## config.mk

```make
export PLATFORM = asap7
export DESIGN_NAME = mem_port_arbiter
export DESIGN_NICKNAME = d
export VERILOG_FILES = /design/src/rtl/cpuex_mem_pkg.sv /design/src/rtl/mem_port_arbiter.sv
export SDC_FILE = /design/constraint.sdc
export NUM_CORES = 1
export LEC_CHECK = 0
export CORE_MARGIN = 1.5
export CORE_UTILIZATION = 39
export CORNER = BC
export CTS_CLUSTER_DIAMETER = 15
export DETAILED_ROUTE_END_ITERATION = 10
export DONT_BUFFER_PORTS = 1
export GPL_ROUTABILITY_DRIVEN = 0
export PLACE_DENSITY_LB_ADDON = 0.3
export SYNTH_ARGS = -nofsm -noshare
export SYNTH_HDL_FRONTEND = slang
export SYNTH_SLANG_ARGS = --single-unit
```

## constraint.sdc

```tcl
# times in ps, capacitances in fF
create_clock -name clk -period 310 [get_ports clk]
set_input_delay 31 -clock clk [delete_from_list [all_inputs] [get_ports clk]]
set_output_delay 31 -clock clk [all_outputs]
set_load 10 [all_outputs]
```

## src/rtl/cpuex_mem_pkg.sv

```systemverilog
// Shared memory-subsystem constants and owner encoding, used by the RAM,
// the core and the port-0 arbiter.
package cpuex_mem_pkg;

   localparam int ADDR_W = 32;
   localparam int DATA_W = 32;

   typedef enum logic [1:0] {
      OWN_NONE = 2'd0,
      OWN_A    = 2'd1,
      OWN_B    = 2'd2
   } owner_e;

   typedef enum logic [1:0] {
      ST_OPEN   = 2'd0,
      ST_LOCK_A = 2'd1,
      ST_LOCK_B = 2'd2
   } arb_state_e;

endpackage

```

## src/rtl/mem_port_arbiter.sv

```systemverilog
// Round-robin arbiter for RAM port 0 between the load/store unit (A) and the
// UART loader (B), with a bounded burst lock and 1-cycle read response.
module mem_port_arbiter
   import cpuex_mem_pkg::*;
#(
   parameter int ADDR_W    = cpuex_mem_pkg::ADDR_W,
   parameter int DATA_W    = cpuex_mem_pkg::DATA_W,
   parameter int MAX_BURST = 8
) (
   input  logic              clk,
   input  logic              rstn,

   input  logic              a_req,
   input  logic              a_lock,
   input  logic              a_we,
   input  logic [ADDR_W-1:0] a_addr,
   input  logic [DATA_W-1:0] a_wdata,
   output logic              a_gnt,
   output logic              a_rvalid,
   output logic [DATA_W-1:0] a_rdata,

   input  logic              b_req,
   input  logic              b_lock,
   input  logic              b_we,
   input  logic [ADDR_W-1:0] b_addr,
   input  logic [DATA_W-1:0] b_wdata,
   output logic              b_gnt,
   output logic              b_rvalid,
   output logic [DATA_W-1:0] b_rdata,

   output logic              ram_port_en,
   output logic              ram_wr_en,
   output logic [ADDR_W-1:0] ram_addr,
   output logic [DATA_W-1:0] ram_wdata,
   input  logic [DATA_W-1:0] ram_data_out
);

   localparam logic [7:0] MAX_B8 = 8'(MAX_BURST);

   arb_state_e state;
   owner_e     last_grant;
   logic [7:0] burst_cnt;

   logic acc_a, acc_b, acc_lock, owner_held;
   logic [7:0] next_cnt;

   // A lock whose owner dropped req behaves as OPEN in that same cycle.
   always_comb begin
      a_gnt = 1'b0;
      b_gnt = 1'b0;
      if (rstn) begin
         if (state == ST_LOCK_A && a_req)
            a_gnt = 1'b1;
         else if (state == ST_LOCK_B && b_req)
            b_gnt = 1'b1;
         else if (a_req && b_req) begin
            if (last_grant == OWN_A) b_gnt = 1'b1;
            else                     a_gnt = 1'b1;
         end else begin
            a_gnt = a_req;
            b_gnt = b_req;
         end
      end
   end

   assign acc_a      = a_req & a_gnt;
   assign acc_b      = b_req & b_gnt;
   assign acc_lock   = acc_a ? a_lock : b_lock;
   assign owner_held = (state == ST_LOCK_A && a_req) || (state == ST_LOCK_B && b_req);
   assign next_cnt   = burst_cnt + 8'd1;

   always_comb begin
      ram_port_en = 1'b0;
      ram_wr_en   = 1'b0;
      ram_addr    = '0;
      ram_wdata   = '0;
      if (acc_a) begin
         ram_port_en = 1'b1;
         ram_wr_en   = a_we;
         ram_addr    = a_addr;
         ram_wdata   = a_wdata;
      end else if (acc_b) begin
         ram_port_en = 1'b1;
         ram_wr_en   = b_we;
         ram_addr    = b_addr;
         ram_wdata   = b_wdata;
      end
   end

   // Read data comes straight from the RAM's output register; rvalid qualifies it.
   assign a_rdata = ram_data_out;
   assign b_rdata = ram_data_out;

   always_ff @(posedge clk) begin
      if (!rstn) begin
         state      <= ST_OPEN;
         last_grant <= OWN_B;
         burst_cnt  <= 8'd0;
         a_rvalid   <= 1'b0;
         b_rvalid   <= 1'b0;
      end else begin
         a_rvalid <= acc_a & ~a_we;
         b_rvalid <= acc_b & ~b_we;

         if (acc_a)      last_grant <= OWN_A;
         else if (acc_b) last_grant <= OWN_B;

         if (owner_held) begin
            // The owner's beat is always accepted here; the limit beat still completes.
            if (!acc_lock || next_cnt >= MAX_B8) begin
               state     <= ST_OPEN;
               burst_cnt <= 8'd0;
            end else begin
               burst_cnt <= next_cnt;
            end
         end else if ((acc_a || acc_b) && acc_lock && MAX_B8 > 8'd1) begin
            state     <= acc_a ? ST_LOCK_A : ST_LOCK_B;
            burst_cnt <= 8'd1;
         end else begin
            state     <= ST_OPEN;
            burst_cnt <= 8'd0;
         end
      end
   end

endmodule
```

==> flow_summary.ini, run 1 <==
[outcome]
status = completed

[sta]
period_needed_ps = 289
setup_violations = 0
clock.fmax_mhz = 3460
fin_ws_ps = 21.1
relSlewSlack_pct = 68.4
rsz0062_at_grt = false
fin_hold_ws_ps = 2.54
skew_ps = 2.43
finalHoldViolCount = 0
setup-tns-final_ps = 0
tightestPinTransition_ps = 101
fin_crit_sh_pct = 93.2
drv_slew = 0

[place]
place_area_um2 = 18.4
placed_cells = 188
dp_hpwl_um = 818
portBuffers = 0
preCtsSetupSlack_ps = 62.2

[die]
ioPinCount = 302
die_w_um = 10.7
start_util_pct = 41.2
rows = 27
fp.dieArea_um2 = 114
die_y_um = 10.7
core_area_um2 = 55.5

[cts]
htree_levels = 1
hold_buffers = 0
path_clk_slew_ps = 19
post_cts_resized = 0
insertion_delay_ps = 31
clock_path_buffers = 2
cts_buffers = 3
cts_sinks = 14
postCtsSetupBuffers = 0
cts_tree = done
root_buffer = BUFx2

[cells_and_area]
area_growth_pct = -18.2
drive_gt1_share_pct = 16.7
n_antenna_cell = 0
fillers = 261
nets = 307
finalNonFillerCells = 192
stdcell_area_um2 = 18.7

[synthesis]
syn_area_um2 = 22.9
yosysSeqAreaShare_pct = 17.9
netlist_instances = 214
synth_area_leaders = AO32x1 (33%), BUFx2 (26%), DFFHQNx1 (18%), AO21x1 (2.3%), AND2x2 (1.9%)
synthArstFlopShare_pct = 0
synth_top_area_cell = AO32x1
yosys_warnings = 1
synth_flop_cell = DFFHQNx1
synth_area_per_cell_um2 = 0.107
synth_top_area_share_pct = 33.2
ys_ff_latch = 14
ys_types = 26
yosysMostFrequentCell = BUFx2
ys_top_cells_by_count = BUFx2 (83), AO32x1 (65), DFFHQNx1 (14)

[job]
drv_cap = 0

[global_route]
grt_pass1_vias = 1813
grt_usage_pct = 9.08
use_m2_pct = 13.5
overflow = 0
m4_usage_pct = 10.3
grt_pass1_wl_mm = 1.24
gr-max-usage-layer = M3
grt_max_degree = 75
m3_usage_pct = 14.3

[routing]
first_pass_iters = 4
wire_per_inst_um = 4.89
routed_wl_um = 939
ant_nets = 0
first_iter_violations = 101
avgViaCountPerCell = 10.7
drc = 0
via_count = 2045

[worst_setup_path]
cp.arrival_ps = 258
path_max_fanout = 53
end_kind = output pin
worstSetupPathType = reg -> out
rrSetupSlack_ps = 138
critPathLaunchType = register
worstPathRequired_ps = 279

[power]
powerDensity_nw_per_um2 = 12700
irDropWorstVdd_mv = 1.70
power_leakage_nw = 9.34

[hold_path]
hp-class = in -> reg
worst paths after layout:
check,startpoint,to,cells past startpoint
max reg2reg,burst_cnt[0],state[1],5
min reg2reg,last_grant[1],last_grant[1],2
max,state[0],ram_wdata[19],5
min,a_we,a_rvalid,2
metal layers:
layer / vias up / wire [µm]
M1: 627 / -
M2: 899 / 243
M3: 326 / 329
M4: 162 / 230
M5: 31 / 127
M6: 0 / 8
M7: - / 0
sequential cells by signal, indices dropped and copies added (netlist names):
signal and cells:
burst_cnt 8, state 2, a_rvalid 1, b_rvalid 1, last_grant 2
critical path, cell delays in order (launching register included):
cell      delay, ps
DFFHQNx1         43
INVx2            12
OA31x2           29
AOI211x1         19
BUFx3            43
AO32x1           64
placed cells by master (no fill, tap or decap):
cell type / synthesis / routed
BUFx2: 83 / 3
OA21x2: 4 / 4
BUFx4f: 0 / 1
OA31x2: 1 / 1
AO211x2: 1 / 1
TIELOx1: 1 / 5
INVx4: 1 / 1
OA211x2: 2 / 2
AND3x1: 3 / 3
INVx2: 1 / 1
AOI21x1: 1 / 1
DFFHQNx1: 14 / 14
BUFx6f: 3 / 1
AND4x1: 3 / 3
XOR2x2: 1 / 1
OR3x1: 1 / 1
AND2x2: 5 / 5
OR5x1: 1 / 1
NOR2x1: 2 / 2
OAI21x1: 2 / 2
BUFx3: 1 / 2
AOI211x1: 1 / 1
AO21x1: 6 / 6
INVx1: 7 / 7
NAND2x1: 1 / 1
AO32x1: 65 / 65
AND5x1: 3 / 3
metrics by stage:
| stage | util, % | total power [mW] |
|---|---|---|
| final | 33.7 | 0.238 |
| after global routing | 33.7 | 0.243 |
| after CTS | 33.7 | 0.239 |
| after detailed placement | 33.1 | 0.197 |
| after global placement | 33.1 | 0.197 |
| after floorplan | - | 0.277 |
kinds of logic (layout without fill, tap and decap cells):
kind of cell	after synthesis	count (layout)	share of synthesized area (%)
compound gates	83	83	42.5
simple gates	19	19	7.97
buf+inv	96	16	30.7
flops	14	14	17.9
other cells	1	5	0.191
xor+xnor	1	1	0.702
layout make-up:
cell class	count	area, µm²	share of cell area [%]
multi-input cells	103	11.7	62.6
inverters	9	0.452	2.42
clock buffers	4	0.335	1.79
tie cells	5	0.219	1.17
well taps	54	1.57	8.42
repair buffers	3	0.321	1.72
flip-flops and latches	14	4.08	21.8
report_power, final:
part / total (mW) / leakage, nW / internal (mW) / switching (mW)
clock: 0.0433 / 0.217 / 0.0208 / 0.0225
sequential: 0.0719 / 2.20 / 0.0698 / 0.00211
combinational: 0.123 / 6.93 / 0.0217 / 0.101
Power figures use the tool's default switching activity.
==> run 2: changes to the inputs <==
--- a/config.mk
+++ b/config.mk
@@ -13,6 +13,7 @@
 export DONT_BUFFER_PORTS = 1
 export GPL_ROUTABILITY_DRIVEN = 0
 export PLACE_DENSITY_LB_ADDON = 0.3
+export RECOVER_POWER = 50
 export SYNTH_ARGS = -nofsm -noshare
 export SYNTH_HDL_FRONTEND = slang
 export SYNTH_SLANG_ARGS = --single-unit
==> run 2 against run 1 <==
- clock-buffer cell count did not move
- sequential power is essentially flat
- register-to-register slack barely moved
- wire length unchanged
- sequential cell count stayed put
- setup slack worse by 3.6 ps
- die area unchanged
- cell area fell by 0.16%
- final cell count unchanged
- global-route usage unchanged
- largest power group unchanged
- highest routed layer unchanged
==> flow_summary.ini, run 2 (same netlist as run 1, synthesis figures left out) <==
[outcome]
status = completed

[cts]
clock_path_buffers = 2
cts_tree = done
post_cts_resized = 0
hold_buffers = 0
htree_levels = 1
insertion_delay_ps = 31
postCtsSetupBuffers = 0
cts_sinks = 14
root_buffer = BUFx2
path_clk_slew_ps = 19
cts_buffers = 3

[die]
ioPinCount = 302
die_y_um = 10.7
rows = 27
core_area_um2 = 55.5
die_w_um = 10.7
fp.dieArea_um2 = 114
start_util_pct = 41.2

[worst_setup_path]
cp.arrival_ps = 262
critPathLaunchType = register
worstSetupPathType = reg -> out
worstPathRequired_ps = 279
r2r_cells = 5
rrSetupSlack_ps = 138
rr_endpoint = state[1]
end_kind = output pin
path_max_fanout = 53
r2r-start = burst_cnt[0]

[sta]
relSlewSlack_pct = 68.4
setup-tns-final_ps = 0
rsz0062_at_grt = false
period_needed_ps = 293
finalHoldViolCount = 0
fin_crit_sh_pct = 94.4
setup_violations = 0
skew_ps = 2.43
tightestPinTransition_ps = 101
fin_ws_ps = 17.5
drv_slew = 0
clock.fmax_mhz = 3420

[cells_and_area]
largest_register_ffs = 8
finalNonFillerCells = 192
regMostFlops = burst_cnt
n_antenna_cell = 0
nets = 307
area_growth_pct = -18.4
final_cell_mix = AO32x1 (65), DFFHQNx1 (14), INVx1 (8)
final_common_cell = AO32x1
largest_registers = burst_cnt: 8 flops, last_grant: 2 flops, state: 2 flops
drive_gt1_share_pct = 15.9

[place]
portBuffers = 0
preCtsSetupSlack_ps = 62.2
placed_cells = 188
dp_hpwl_um = 818

[global_route]
overflow = 0
grt_pass1_wl_mm = 1.24
grt_max_degree = 75
grt_pass1_vias = 1813
grt_usage_pct = 9.08

[power]
power_frac_seq_pct = 30.3
switching_power_mw = 0.125
switching_share_pct = 52.8
pwr-share-clk_pct = 18.2
p_comb_share_pct = 51.5
irDropWorstVdd_mv = 1.70
powerDensity_nw_per_um2 = 12700
power_leakage_nw = 9.30
p_int_mw = 0.112

[routing]
first_iter_violations = 101
m4_length_um = 230
routed_wl_um = 939
via_count = 2045
wire_per_inst_um = 4.89
ant_nets = 0
wl_m3_um = 329
first_pass_iters = 4
drc = 0
avgViaCountPerCell = 10.7
wl_m2_um = 243

[hold_path]
worstHoldStart = a_we
hold_path_end = a_rvalid
min_path_cells = 2
hp-class = in -> reg

[job]
drv_cap = 0
==> run 2: cell count changes in the layout (fill, tap and decap cells not counted) <==
| cell | previous run | this run |
|---|---|---|
| INVx1 | 7 | 8 |
| BUFx2 | 3 | 4 |
| INVx2 | 1 | 0 |
| BUFx3 | 2 | 1 |
==> run 2: worst max path at each step <==
stage	startpoint	end	cells after the start
finish	state[0]	ram_wdata[19]	5
global route	state[0]	ram_wdata[19]	5
CTS	state[0]	ram_wdata[19]	5
detailed placement	state[0]	ram_wdata[19]	5
global placement	state[0]	ram_wdata[24]	5
floorplan	state[0]	ram_addr[19]	5
==> run 2: power by group through the flow <==
stage	Combinational (mW)	Clock (mW)	Sequential (mW)
6_report	0.122	0.0433	0.0719
5_1_grt	0.125	0.0463	0.0720
4_1_cts	0.123	0.0441	0.0719
3_5_place_dp	0.123	0	0.0743
3_3_place_gp	0.123	0	0.0742
2_1_floorplan	0.203	0	0.0740
==> run 2: per-layer routing <==
metal / track usage [%] / part of all wire (%) / up-vias
M7: 0 / 0 / -
M6: 1.03 / 0.85 / 0
M5: 7.45 / 14 / 31
M4: 10.3 / 24 / 162
M3: 14.3 / 35 / 326
M2: 13.5 / 26 / 899
M1: - / - / 627
==> run 2: final cells by class <==
class	count	area, µm²
fillers	262	36.8
multi-input cells	103	11.7
flip-flops and latches	14	4.08
well taps	54	1.57
inverters	9	0.437
clock buffers	4	0.335
repair buffers	3	0.306
tie cells	5	0.219
==> run 2: critical path, cell delays in order (launching register included) <==
cell and delay [ps]:
DFFHQNx1 40, INVx1 17, OA31x2 32, AOI211x1 18, BUFx3 43, AO32x1 64
==> run 2: per-stage QoR <==
| stage | hold slack (ps) | power (mW) | cell area [µm²] | utilization [%] |
|---|---|---|---|---|
| 2_1_floorplan | 37.8 | 0.277 | 23.0 | - |
| 3_3_place_gp | 38.3 | 0.197 | 18.4 | 33.1 |
| 3_5_place_dp | 37.7 | 0.197 | 18.4 | 33.1 |
| 4_1_cts | 2.23 | 0.239 | 18.7 | 33.7 |
| 6_report | 2.54 | 0.238 | 18.7 | 33.6 |
| 5_1_grt | 0.333 | 0.243 | 18.7 | 33.6 |
==> run 3: changes to the inputs <==
==> constraint.sdc (replaced) <==
# times in ps, capacitances in fF
create_clock -name clk -period 260 [get_ports clk]
set_input_delay 26 -clock clk [delete_from_list [all_inputs] [get_ports clk]]
set_output_delay 26 -clock clk [all_outputs]
set_load 10 [all_outputs]
==> run 3 against run 2 <==
- sequential power up 19%
- largest cell class unchanged
- first-iteration DRC count down 63%
- clock skew up 0.12 ps
- clock power up 21%
==> flow_summary.ini, run 3 (same netlist as run 1, synthesis figures left out) <==
[outcome]
status = completed

[die]
ioPinCount = 302
core_area_um2 = 55.5
start_util_pct = 41.2
rows = 27
die_w_um = 10.7
fp.dieArea_um2 = 114
die_y_um = 10.7

[sta]
relSlewSlack_pct = 74.0
skew_ps = 2.55
drv_slew = 0
setup-tns-final_ps = 0
clock.fmax_mhz = 3880
setup_violations = 0
rsz0062_at_grt = false
fin_crit_sh_pct = 99.2
tightestPinTransition_ps = 83.1
finalHoldViolCount = 0
period_needed_ps = 258

[cts]
root_buffer = BUFx2
insertion_delay_ps = 32
cts_tree = done
cts_sinks = 14
clock_path_buffers = 2
cts_buffers = 3
htree_levels = 1
path_clk_slew_ps = 20

[job]
drv_cap = 0

[power]
powerDensity_nw_per_um2 = 13200
irDropWorstVdd_mv = 1.57
power_leakage_nw = 15.7

[worst_setup_path]
path_delay_family = compound AO/OA/AOI/OAI gates
end_kind = output pin
crit_path_top_delay_cell = DFFHQNx1
crit_chain = INVx2 > AO211x2 > OA21x2 > BUFx3 > AO32x1 > BUFx6f
path_max_fanout = 47
crit_path_max_incr_delay_ps = 45
cp.arrival_ps = 232
worstSetupPathType = reg -> out
cp.buffers_inverters = 3
worstPathRequired_ps = 234
critPathLaunchType = register

[place]
dp_hpwl_um = 829
portBuffers = 0

[hold_path]
hp-class = in -> reg

[global_route]
grt_usage_pct = 9.44
overflow = 0
grt_pass1_wl_mm = 1.30
grt_max_degree = 73
grt_pass1_vias = 1952

[routing]
first_pass_iters = 4
drc = 0
via_count = 2265
avgViaCountPerCell = 9.64
first_iter_violations = 37
wire_per_inst_um = 4.36
routed_wl_mm = 1.03
ant_nets = 0

[cells_and_area]
nets = 350
utilization_pct = 44.9
regMostFlops = burst_cnt
final_common_cell = AO32x1
final_cell_mix = AO32x1 (35), BUFx6f (34), AO32x2 (30)
drive_gt1_share_pct = 53.0
area_growth_pct = 9.12
largest_registers = burst_cnt: 8 flops, last_grant: 2 flops, state: 2 flops
n_antenna_cell = 0
largest_register_ffs = 8
run 3: metrics by stage:
step                      hold slack, ps  instances  cell area [µm²]  total power [mW]  setup slack [ps]
final                               2.22        235             24.9             0.329              2.11
after global routing               0.162        235             24.9             0.336             0.749
after detailed placement            31.8        220             23.0             0.270              35.7
after CTS                          0.386        227             23.7             0.322             0.278
after floorplan                     32.8        218             23.0             0.330              45.7
after global placement              31.6        220             23.0             0.268              41.0
run 3: worst paths after layout:
path                                    start            end  slack [ps]  cells after the start
worst max-delay path                 state[0]  ram_wdata[22]           2                      6
worst min register to register  last_grant[1]  last_grant[1]          49                      2
worst max register to register       state[0]       state[1]          85                      7
worst min-delay path                   a_lock       state[0]           2                      2
run 3: where the power goes:
part	internal [mW]	total (mW)	switching (mW)
clock	0.0248	0.0524	0.0276
combinational	0.0618	0.191	0.129
sequential	0.0832	0.0858	0.00258
run 3: cell type report:
cell class / instances / area, µm²
fillers: 261 / 30.6
repair buffers: 46 / 6.14
inverters: 9 / 0.452
clock buffers: 4 / 0.335
well taps: 54 / 1.57
flip-flops and latches: 14 / 4.08
multi-input cells: 103 / 12.1
tie cells: 5 / 0.219
run 3: what timing repair did:
action / CTS / global route
setup endpoints to repair: 9 / 65
pin swaps: 0 / 2
endpoints found under the hold margin: 5 / 1
hold buffers: 3 / 1
gates resized for setup: 9 / 27
gates cloned: 0 / 4
setup buffers: 0 / 3
run 3: routing by layer:
layer | up-vias | wire length (µm) | track usage [%]
M7 | - | 0 | 0
M6 | 0 | 8 | 1.03
M5 | 31 | 101 | 6.11
M4 | 160 | 230 | 9.53
M3 | 308 | 401 | 15.7
M2 | 1053 | 283 | 15.5
M1 | 713 | - | -
